**src/rtl/scoreboard.sv**
```systemverilog
// In-order hazard tracker for a parametrised pipeline depth and read-port count.
// Tracks in-flight register writes per stage after issue, decides whether the
// instruction in D may issue, and registers one forward-source select per port.
module scoreboard #(
    parameter  int NREGS   = 32,
    parameter  int NSTAGES = 3,
    parameter  int NPORTS  = 2,
    localparam int AW      = $clog2(NREGS),
    localparam int SW      = $clog2(NSTAGES + 1)
) (
    input  logic                 clk,
    input  logic                 reset_n,
    input  logic                 issue_valid,
    input  logic                 issue_we,
    input  logic [AW-1:0]        issue_rd,
    input  logic [SW-1:0]        issue_ready_stage,
    input  logic [NPORTS*AW-1:0] issue_rs,
    input  logic [NPORTS-1:0]    issue_rs_used,
    input  logic                 hold,
    input  logic                 flush,
    input  logic [NSTAGES-1:0]   kill_mask,
    output logic                 issue_stall,
    output logic                 issue_fire,
    output logic [NPORTS*SW-1:0] fwd_sel,
    output logic [NREGS-1:0]     pending
);

    // Entry 0 = E, entry NSTAGES-1 = W.
    logic [NSTAGES-1:0]          valid_q, valid_d;
    logic [NSTAGES-1:0][AW-1:0]  rd_q,    rd_d;
    logic [NSTAGES-1:0][SW-1:0]  rdy_q,   rdy_d;
    logic [NPORTS-1:0][SW-1:0]   fwd_q,   fwd_d;

    logic [NPORTS-1:0][SW-1:0]   fwd_sel_c;
    logic [NPORTS-1:0]           hazard;
    logic [SW-1:0]               rdy_in;

    logic                        found;
    int unsigned                 m;
    logic [SW-1:0]               mrdy;
    logic [AW-1:0]               rs;

    // Clamp the incoming ready stage into 1..NSTAGES-1.
    always_comb begin
        if (issue_ready_stage == '0)
            rdy_in = SW'(1);
        else if (int'(issue_ready_stage) > NSTAGES - 1)
            rdy_in = SW'(NSTAGES - 1);
        else
            rdy_in = issue_ready_stage;
    end

    // Per port: find the youngest in-flight writer and derive hazard and forward source.
    always_comb begin
        hazard    = '0;
        fwd_sel_c = '0;
        found     = 1'b0;
        m         = 0;
        mrdy      = '0;
        rs        = '0;
        for (int unsigned p = 0; p < NPORTS; p++) begin
            found = 1'b0;
            m     = 0;
            mrdy  = '0;
            rs    = issue_rs[p*AW +: AW];
            for (int unsigned i = 0; i < NSTAGES; i++) begin
                if (!found && valid_q[i] && (rd_q[i] == rs)) begin
                    found = 1'b1;
                    m     = i;
                    mrdy  = rdy_q[i];
                end
            end
            // The consumer reaches E next cycle, when the producer sits at entry m+1.
            if (issue_rs_used[p] && (rs != '0) && found) begin
                hazard[p] = (m + 1) < 32'(mrdy);
                if ((m + 1) <= NSTAGES - 1)
                    fwd_sel_c[p] = SW'(m + 1);
            end
        end
    end

    assign issue_stall = issue_valid & (|hazard);
    assign issue_fire  = issue_valid & ~issue_stall & ~hold & ~flush;
    assign fwd_sel     = fwd_q;

    // Next state: shift entries unless held; kill_mask then clears the new valid bits.
    always_comb begin
        valid_d = valid_q;
        rd_d    = rd_q;
        rdy_d   = rdy_q;
        fwd_d   = fwd_q;
        if (!hold) begin
            for (int unsigned i = 1; i < NSTAGES; i++) begin
                valid_d[i] = valid_q[i-1];
                rd_d[i]    = rd_q[i-1];
                rdy_d[i]   = rdy_q[i-1];
            end
            valid_d[0] = issue_fire & issue_we & (issue_rd != '0);
            rd_d[0]    = issue_rd;
            rdy_d[0]   = rdy_in;
            fwd_d      = issue_fire ? fwd_sel_c : '0;
        end
        valid_d = valid_d & ~kill_mask;
    end

    // State registers with synchronous active-low reset.
    always_ff @(posedge clk) begin
        if (!reset_n) begin
            valid_q <= '0;
            rd_q    <= '0;
            rdy_q   <= '0;
            fwd_q   <= '0;
        end else begin
            valid_q <= valid_d;
            rd_q    <= rd_d;
            rdy_q   <= rdy_d;
            fwd_q   <= fwd_d;
        end
    end

    // Pending-write mask; register 0 is never reported.
    always_comb begin
        pending = '0;
        for (int unsigned i = 0; i < NSTAGES; i++) begin
            if (valid_q[i])
                pending[rd_q[i]] = 1'b1;
        end
        pending[0] = 1'b0;
    end

endmodule
```
**config.mk**
```make
export PLATFORM = ihp-sg13g2
export DESIGN_NAME = scoreboard
export DESIGN_NICKNAME = d
export VERILOG_FILES = /design/src/rtl/scoreboard.sv
export SDC_FILE = /design/constraint.sdc
export NUM_CORES = 1
export LEC_CHECK = 0
export BUFFER_PORTS_ARGS = -buffer_cell sg13g2_buf_1
export CORE_MARGIN = 22
export CORE_UTILIZATION = 55
export CTS_CLUSTER_DIAMETER = 150
export CTS_CLUSTER_SIZE = 7
export DETAILED_ROUTE_END_ITERATION = 7
export PLACE_DENSITY = 0.82
export SLEW_MARGIN = 25
export SYNTH_ARGS = -nofsm -noshare
export SYNTH_HDL_FRONTEND = slang
export SYNTH_SLANG_ARGS = --single-unit
export TNS_END_PERCENT = 30
```
**constraint.sdc**
```tcl
create_clock -name clk -period 1.4 [get_ports clk]
set_input_delay 0.14 -clock clk [delete_from_list [all_inputs] [get_ports clk]]
set_output_delay 0.14 -clock clk [all_outputs]
set_load 0.02 [all_outputs]
```
==> results of run 1 <==
## placed cells by master (no fill, tap or decap)
cell type   n
buf_1      75
o21ai_1    36
a22oi_1    32
nand2_1    30
tiehi      26
a21oi_1    22
inv_1      20
nand2b_1   20
dfrbpq_1   18
buf_2      18
xor2_1     15
nor2b_1    13
and2_1     13
dfrbpq_2    8
nor2_1      6
nor3_1      6
buf_4       6
nand3_1     5
and3_1      5
nor4_2      5
xnor2_1     5
nor3_2      4
nand4_1     4
and2_2      3
nor4_1      3
and4_1      3
a21o_1      3
nor2b_2     2
and3_2      2
nor2_2      1
tielo       1
## metal layers
metal	GRT usage [%]	wire (µm)	vias to the layer above
Metal1	-	-	1267
Metal2	20.2	5070	1108
Metal3	12.0	4070	73
Metal4	0	301	0
Metal5	0	0	-
## sequential cells by signal (all words and copies together) (netlist names)
signal and cells:
valid_q 3, fwd_sel 4, rdy_q 4, rd_q 15
## metrics by stage
stage	worst slack, ps	hold WS, ps	area [µm²]	std cells
2_1_floorplan	189	198	4200	330
3_3_place_gp	63.7	258	4600	398
3_5_place_dp	20.7	259	4600	398
4_1_cts	-108	51.4	4770	413
5_1_grt	-191	44.8	4820	410
6_report	-84.5	59.7	4820	410
## cell families after synthesis
logic type      Yosys count
compound gates           93
xor+xnor                 20
simple gates            125
flops                    26
buf+inv                  39
other cells               2
## cells in the mapped netlist (all sizes together), types with 8 or more instances
master | count | area share [%]
nor2b | 15 | 3.4
o21ai | 36 | 8.1
a21oi | 22 | 5.0
a22oi | 32 | 8.6
nor4 | 8 | 3.5
and2 | 16 | 3.6
nand2 | 30 | 5.4
inv | 18 | 2.4
xor2 | 15 | 5.4
nand2b | 20 | 4.5
dfrbpq | 26 | 32
buf | 21 | 6.1
nor3 | 10 | 2.3
## area by class of cell
cell class | instances | area share [%]
timing repair buffer | 94 | 15.0
inverter | 18 | 2.03
sequential | 26 | 26.7
clock buffer | 5 | 1.51
tie | 27 | 4.06
clock inverter | 2 | 0.226
multi-input combinational | 238 | 50.5
## worst reg2reg max path, stage by stage (launching register included)
cell and delay [ps]:
dfrbpq_2 200, xor2_1 120, nor4_2 200, nand3_1 130
a22oi_1 150, buf_1 100, buf_1 60, buf_1 80
nor2_1 50, o21ai_1 100
## how the worst max path moves through the flow
stage / end / slack [ps] / cells past startpoint
floorplan: issue_fire / 190 / 7
global placement: issue_stall / 60 / 8
detailed placement: issue_stall / 20 / 8
CTS: issue_stall / -110 / 7
global route: issue_stall / -190 / 7
finish: issue_stall / -80 / 7
## repair_timing
action,CTS,global route
pin swaps,7,6
setup buffers,8,0
endpoints found under the setup margin,19,34
resized for setup,13,27
## power by group
group	internal, mW	switching, mW
clock	0.136	0.157
combinational	0.0670	0.0994
sequential	1.03	0.0127
total	1.23	0.269
==> results.sh, run 1 <==
export IMPL_worstHoldStart="kill_mask[1]"
export IMPL_synthXorXnorAreaFrac_pct=7.23
export IMPL_cts_path_max_buffers=2
export IMPL_synth_comb_area_leader="simple AND/OR/NAND/NOR gates"
export IMPL_crit_path_start="rd_q[4]$_SDFFE_PN0N_"
export IMPL_cpPeakStageDelay_ps=200
export IMPL_dieArea_um2=16800
export IMPL_drv_slew=0
export IMPL_synth_area_um2=4020
export IMPL_synthesis_yosys_warnings=1
export IMPL_ant_nets=0
export IMPL_finalSetupViolations=2
export IMPL_io_buffers=63
export IMPL_hold_buffers=0
export IMPL_die_w_um=129
export IMPL_ys_seq_area_share_pct=31.7
export IMPL_synth_ff_type="dfrbpq_1"
export IMPL_fmaxAchievable_mhz=674
export IMPL_clkLatencyLatePin_ps=190
export IMPL_cap_viol_max_count=0
export IMPL_grt_max_degree=9
export IMPL_seqCellArea_um2=1290
export IMPL_firstDrtPassIters=4
export IMPL_holdPathStages=2
export IMPL_drcViolationCount=0
export IMPL_fin_skew_ps=4.20
export IMPL_grt_pass1_wl_um=14800
export IMPL_grt_overflow=0
export IMPL_cts_buffers=5
export IMPL_crit_type="flip-flop to primary output"
export IMPL_required_ps=1260
export IMPL_via_per_inst=5.97
export IMPL_num_rows=22
export IMPL_num_vias=2448
export IMPL_rsz0062_at_grt="yes"
export IMPL_place_hpwl_um=7700
export IMPL_peakVddDrop_v=0.00661
export IMPL_cp_max_fo=3
export IMPL_cpMaxStageDelayCell="dfrbpq_2"
export IMPL_critPathLaunchType="flip-flop"
export IMPL_drt_iter0_drc=92
export IMPL_synth_simple_area_share_pct=29.5
export IMPL_synth_cell_types=26
export IMPL_finalHoldViolCount=0
export IMPL_antennaDiodeCount=0
export IMPL_multiInputGateArea_um2=2430
export IMPL_layout_nets=438
export IMPL_n_tap_cell=0
export IMPL_synth_compound_area_share_pct=22.7
export IMPL_leakage_nw=160
export IMPL_end_kind="primary output"
export IMPL_drv_fanout=0
export IMPL_ioPinCount=66
export IMPL_r2r_start="rd_q[4]$_SDFFE_PN0N_"
export IMPL_initial_utilization_pct=56.9
export IMPL_worst_r2r_endpoint="fwd_sel[0]$_SDFFE_PN0N_"
export IMPL_worst_r2r_cell_count=9
export IMPL_final_period_utilization_pct=106
export IMPL_crit_family="simple AND/OR/NAND/NOR gates"
export IMPL_antenna_found_initial=0
export IMPL_routed_wl_um=9440
export IMPL_tns_ps=-162
export IMPL_wire_per_inst_um=23.0
export IMPL_gp_congestion=0.488
export IMPL_clock_sinks=26
export IMPL_slew_headroom_pct=83.9
export IMPL_layout_drive_gt1_share_pct=12.0
export IMPL_utilization_pct=68.2
export IMPL_grt_pass1_vias=2388
export IMPL_hp_class="primary input to flip-flop"
export IMPL_violations="setup timing"
export IMPL_core_area_um2=7070
export IMPL_grt_use_total_pct=7.79
export IMPL_cts_root_buf="buf_4"
export IMPL_syn_instance_count=305
export IMPL_period_needed_ps=1480
export IMPL_r2r_setup_slack_ps=80
export IMPL_power_density_nw_per_um2=311
export IMPL_syn2layout_area_growth_pct=20.0
export IMPL_crit_arrival_ps=1340
export IMPL_synth_avg_cell_area_um2=13.2
export IMPL_crit_buf_inv=1
export IMPL_holdPathEnd="valid_q[1]$_SDFF_PN0_"
export IMPL_fillerInstances=377
export IMPL_ctsHtreeMaxLevel=2
export IMPL_setup_slack_ps=-84.5
export IMPL_crit_chain="xor2_1, nor4_2, nand4_1, a21o_1, o21ai_1, and2_1, buf_2"
export IMPL_cts_tree="built"
export IMPL_muxShareOfSynthArea_pct=0
export IMPL_p_total_mw=1.50
export IMPL_clkTransAtPathRegs_ps=50
export IMPL_fp_dieH_um=129
export IMPL_ys_ff_latch=26
export IMPL_outcome="complete, but fails checks"
export IMPL_worstMarginPinSlew_ps=404
Note: power is estimated with default switching activity, not from simulation.
==> run 2: changes to the inputs <==
- CORE_UTILIZATION: 55 -> 56
- CTS_BUF_LIST: unset -> sg13g2_buf_8
- PLACE_DENSITY: 0.82 -> 0.84
==> run 2 against run 1 <==
Compared with the run above: the run still ends with setup timing unresolved; non-clock buffer count is 3 higher; maximum frequency is 1.8% lower; total power is 10% higher; clock skew is 2.5 ps lower; global-route usage is 0.15 points lower; core utilization is 0.70 points higher; first-iteration DRC count is 47% higher; register-to-register slack worse by 20 ps; clock power is 52% higher; flip-flop and latch count stayed put; wire length is 0.65% lower; combinational power is 4% lower; largest power group unchanged.
==> results.sh, run 2 (synthesis results as in run 1) <==
export IMPL_grt_max_degree=9
export IMPL_routed_wl_um=9380
export IMPL_drcViolationCount=0
export IMPL_wl_metal2_um=4930
export IMPL_final_period_utilization_pct=108
export IMPL_seqCellArea_um2=1290
export IMPL_metal3WireLength_um=4010
export IMPL_grt_pass1_wl_um=14300
export IMPL_grt_overflow=0
export IMPL_p_total_mw=1.65
export IMPL_end_kind="primary output"
export IMPL_p_int_mw=1.36
export IMPL_p_comb_share_pct=9.6
export IMPL_n_tap_cell=0
export IMPL_utilization_pct=68.9
export IMPL_outcome="complete, but fails checks"
export IMPL_rsz0062_at_grt="yes"
export IMPL_fp_dieH_um=129
export IMPL_cts_buffers=5
export IMPL_grt_pass1_vias=2306
export IMPL_clkLatencyLatePin_ps=140
export IMPL_layout_commonest_cell="buf_1"
export IMPL_layout_nets=441
export IMPL_largest_register_ffs=15
export IMPL_syn2layout_area_growth_pct=20.6
export IMPL_setup_slack_ps=-111
export IMPL_power_density_nw_per_um2=341
export IMPL_stdcell_area_um2=4840
export IMPL_slew_headroom_pct=84.9
export IMPL_core_area_um2=7030
export IMPL_crit_type="flip-flop to primary output"
export IMPL_worstMarginPinSlew_ps=379
export IMPL_via_per_inst=6.00
export IMPL_seqPwrFrac_pct=63.4
export IMPL_antenna_found_initial=0
export IMPL_dieArea_um2=16600
export IMPL_leakage_nw=155
export IMPL_clkPwrFrac_pct=27.0
export IMPL_placed_cells=397
export IMPL_io_buffers=63
export IMPL_period_needed_ps=1510
export IMPL_final_cell_mix="buf_1, o21ai_1, a22oi_1"
export IMPL_critPathLaunchType="flip-flop"
export IMPL_finalSetupViolations=2
export IMPL_regMostFlops="rd_q"
export IMPL_cp_max_fo=3
export IMPL_num_vias=2477
export IMPL_hold_slack_ps=113
export IMPL_antennaDiodeCount=0
export IMPL_layout_drive_gt1_share_pct=6.78
export IMPL_dr_wl_metal4_um=442
export IMPL_ioPinCount=66
export IMPL_place_area_um2=4590
export IMPL_multiInputGateArea_um2=2410
export IMPL_violations="setup timing"
export IMPL_initial_utilization_pct=57.2
export IMPL_drv_slew=0
export IMPL_fin_skew_ps=1.68
export IMPL_cts_tree="built"
export IMPL_ant_nets=0
export IMPL_power_switching_uw=286
export IMPL_cts_path_max_buffers=2
export IMPL_fmaxAchievable_mhz=662
export IMPL_clkTransAtPathRegs_ps=30
export IMPL_die_w_um=129
export IMPL_firstDrtPassIters=4
export IMPL_instances_no_fill=413
export IMPL_cts_root_buf="buf_8"
export IMPL_drt_iter0_drc=135
export IMPL_cap_viol_max_count=0
export IMPL_crit_arrival_ps=1370
export IMPL_hp_class="primary input to flip-flop"
export IMPL_hold_buffers=0
export IMPL_wire_per_inst_um=22.7
export IMPL_finalHoldViolCount=0
export IMPL_clock_sinks=26
export IMPL_gp_congestion=0.520
export IMPL_tns_ps=-172
export IMPL_swShare_pct=17.3
export IMPL_fillerInstances=372
export IMPL_required_ps=1260
export IMPL_grt_use_total_pct=7.64
export IMPL_num_rows=22
export IMPL_peakVddDrop_v=0.00655
export IMPL_post_place_ws_ps=38.7
export IMPL_place_hpwl_um=7520
export IMPL_drv_fanout=0
export IMPL_ctsHtreeMaxLevel=2
==> run 2: changes by cell type in the layout (fill, tap and decap cells not counted) <==
cell    before  now
buf_1       75   92
buf_2       18    4
buf_4        6    1
buf_8        0    5
and2_1      13   16
and2_2       3    0
and3_1       5    7
and3_2       2    0
nor3_1       6    8
nor3_2       4    2
==> run 2: repair_timing <==
item	4_1_cts	5_1_grt
setup buffers	14	1
pin swaps	10	8
endpoints found under the setup margin	2	22
resized for setup	9	10
==> run 2: critical path, stage by stage (launching register included) <==
cell	delay, ps
dfrbpq_2	200
xor2_1	110
nor4_2	180
nand3_1	170
a22oi_1	200
o21ai_1	120
nor4_2	100
buf_2	130
==> run 2: path summary, 6_finish.rpt <==
kind / end / startpoint / slack, ps / cells after the start
max: issue_fire / rd_q[2]$_SDFFE_PN0N_ / -110 / 7
min: valid_q[1]$_SDFF_PN0_ / kill_mask[1] / 110 / 2
max reg2reg: fwd_sel[3]$_SDFFE_PN0N_ / rd_q[2]$_SDFFE_PN0N_ / 60 / 10
min reg2reg: fwd_sel[0]$_SDFFE_PN0N_ / fwd_sel[0]$_SDFFE_PN0N_ / 290 / 2
==> run 2: layout make-up <==
| class | count | share of cell area, % |
|---|---|---|
| multi-input cells | 238 | 49.8 |
| flip-flops and latches | 26 | 26.6 |
| repair buffers | 97 | 14.8 |
| tie cells | 27 | 4.05 |
| clock buffers | 5 | 2.44 |
| inverters | 18 | 2.02 |
| clock inverters | 2 | 0.225 |
==> run 2: routing by layer <==
metal | global-route usage, % | part of all wire [%] | up-vias
Metal4 | 0 | 4.7 | 0
Metal1 | - | - | 1275
Metal2 | 20.0 | 53 | 1097
Metal5 | 0 | 0 | -
Metal3 | 11.6 | 43 | 105
==> run 2: power groups by stage <==
| stage | sequential [mW] | clock (mW) | combinational [mW] |
|---|---|---|---|
| floorplan | 1.05 | 0 | 0.118 |
| global placement | 1.05 | 0 | 0.148 |
| detailed placement | 1.05 | 0 | 0.153 |
| CTS | 1.05 | 0.454 | 0.154 |
| global route | 1.05 | 0.478 | 0.174 |
| finish | 1.05 | 0.446 | 0.159 |
==> run 3: changes to the inputs <==
- CORE_ASPECT_RATIO: unset -> 0.6
==> run 3 against run 2 <==
Compared with the run above: the run still ends with setup timing unresolved; total power is 0.29% higher; flip-flop and latch count unchanged; first-iteration DRC count up 3.0%; non-clock buffer count rose by 2; clock power decreased by 0.9%; largest power group unchanged; maximum frequency is 1.2% lower.
==> results.sh, run 3 (synthesis results as in run 1) <==
export IMPL_worst_r2r_endpoint="fwd_sel[3]$_SDFFE_PN0N_"
export IMPL_n_tap_cell=0
export IMPL_drv_slew=0
export IMPL_leakage_nw=154
export IMPL_drv_fanout=0
export IMPL_required_ps=1260
export IMPL_multiInputGateArea_um2=2430
export IMPL_layout_drive_gt1_share_pct=6.99
export IMPL_io_buffers=63
export IMPL_firstDrtPassIters=4
export IMPL_place_hpwl_um=8490
export IMPL_final_cell_mix="buf_1, o21ai_1, a22oi_1"
export IMPL_regMostFlops="rd_q"
export IMPL_grt_pass1_wl_um=15500
export IMPL_peakVddDrop_v=0.00686
export IMPL_wire_per_inst_um=25.0
export IMPL_finalSetupViolations=2
export IMPL_end_kind="primary output"
export IMPL_layout_commonest_cell="buf_1"
export IMPL_num_rows=17
export IMPL_place_area_um2=4570
export IMPL_r2r_start="rd_q[0]$_SDFFE_PN0N_"
export IMPL_slew_headroom_pct=86.5
export IMPL_grt_pass1_vias=2391
export IMPL_antennaDiodeCount=0
export IMPL_worst_r2r_cell_count=8
export IMPL_grt_use_total_pct=7.99
export IMPL_holdPathStages=2
export IMPL_ioPinCount=66
export IMPL_layout_nets=443
export IMPL_hold_slack_ps=113
export IMPL_cts_tree="built"
export IMPL_finalHoldViolCount=0
export IMPL_setup_slack_ps=-129
export IMPL_core_area_um2=7000
export IMPL_grt_overflow=0
export IMPL_p_total_mw=1.66
export IMPL_crit_end="issue_stall"
export IMPL_outcome="complete, but fails checks"
export IMPL_dr_wl_metal4_um=456
export IMPL_cts_root_buf="buf_8"
export IMPL_period_needed_ps=1530
export IMPL_largest_register_ffs=15
export IMPL_seqCellArea_um2=1290
export IMPL_fp_dieH_um=110
export IMPL_crit_path_start="rd_q[0]$_SDFFE_PN0N_"
export IMPL_clock_sinks=26
export IMPL_routed_wl_um=10400
export IMPL_stdcell_area_um2=4870
export IMPL_num_vias=2534
export IMPL_cp_max_fo=5
export IMPL_fmaxAchievable_mhz=654
export IMPL_dieArea_um2=16800
export IMPL_metal3WireLength_um=4610
export IMPL_violations="setup timing"
export IMPL_rsz0062_at_grt="yes"
export IMPL_initial_utilization_pct=57.4
export IMPL_clkLatencyLatePin_ps=140
export IMPL_die_w_um=153
export IMPL_cts_buffers=5
export IMPL_ctsHtreeMaxLevel=2
export IMPL_drcViolationCount=0
export IMPL_antenna_found_initial=0
export IMPL_via_per_inst=6.11
export IMPL_crit_type="flip-flop to primary output"
export IMPL_cap_viol_max_count=0
export IMPL_grt_max_degree=9
export IMPL_cts_path_max_buffers=2
export IMPL_fillerInstances=372
export IMPL_fin_skew_ps=1.90
export IMPL_syn2layout_area_growth_pct=21.1
export IMPL_clkTransAtPathRegs_ps=30
export IMPL_tns_ps=-254
export IMPL_gp_congestion=0.550
export IMPL_power_density_nw_per_um2=340
export IMPL_post_place_ws_ps=-15.1
export IMPL_final_period_utilization_pct=109
export IMPL_r2r_setup_slack_ps=30
export IMPL_drt_iter0_drc=139
export IMPL_hp_class="primary input to flip-flop"
export IMPL_wl_metal2_um=5260
export IMPL_crit_arrival_ps=1390
export IMPL_worstMarginPinSlew_ps=338
export IMPL_critPathLaunchType="flip-flop"
export IMPL_ant_nets=0
==> run 3: cell count changes in the layout (fill, tap and decap cells not counted) <==
cell    delta
buf_1      +4
nor3_1     -2
nor3_2     +2
buf_2      -1
buf_4      -1
nor2_1     -1
nor2_2     +1
==> run 3: worst max-delay path: stages, from the launching register on <==
cell and delay, ps:
dfrbpq_2 220, xor2_1 140, nor4_2 200, nand4_1 150
buf_1 110, a21o_1 130, o21ai_1 80, and2_1 130
buf_2 100
==> run 3: how the worst min path moves through the flow <==
stage / startpoint / end / slack [ps]
4_1_cts: kill_mask[1] / valid_q[1]$_SDFF_PN0_ / 100
5_1_grt: kill_mask[1] / valid_q[1]$_SDFF_PN0_ / 100
3_3_place_gp: kill_mask[1] / valid_q[1]$_SDFF_PN0_ / 260
2_1_floorplan: kill_mask[2] / valid_q[2]$_SDFF_PN0_ / 200
3_5_place_dp: kill_mask[1] / valid_q[1]$_SDFF_PN0_ / 260
6_report: kill_mask[1] / valid_q[1]$_SDFF_PN0_ / 110
==> run 3: cell type report <==
| cell class | count | share of cell area [%] |
|---|---|---|
| inverter | 18 | 2.01 |
| multi-input combinational | 238 | 50.0 |
| clock inverter | 2 | 0.224 |
| timing repair buffer | 99 | 14.9 |
| sequential | 26 | 26.5 |
| tie | 27 | 4.03 |
| clock buffer | 5 | 2.42 |
==> run 3: what timing repair did <==
action / in CTS / in global routing
pin swaps: 12 / 8
endpoints found under the hold margin: 0 / 0
setup buffers: 13 / 5
endpoints found under the setup margin: 11 / 24
hold buffers: 0 / 0
gates resized for setup: 12 / 6
==> run 3: report_power, final <==
| part | internal (mW) | switching, mW | total (mW) |
|---|---|---|---|
| registers | 1.03 | 0.0148 | 1.05 |
| logic | 0.0649 | 0.102 | 0.167 |
| clock network | 0.268 | 0.174 | 0.442 |
==> run 3: routing by layer <==
metal | track usage, % | share of wire [%] | vias up
Metal1 | - | - | 1276
Metal2 | 19.3 | 51 | 1135
Metal3 | 13.3 | 44 | 115
Metal4 | 0.137 | 4.4 | 8
Metal5 | 0 | 0.46 | -
==> run 3: stage by stage <==
stage	std cells	util [%]
2_1_floorplan	330	-
3_3_place_gp	394	65.3
3_5_place_dp	394	65.3
4_1_cts	414	68.9
5_1_grt	415	69.5
6_report	415	69.5
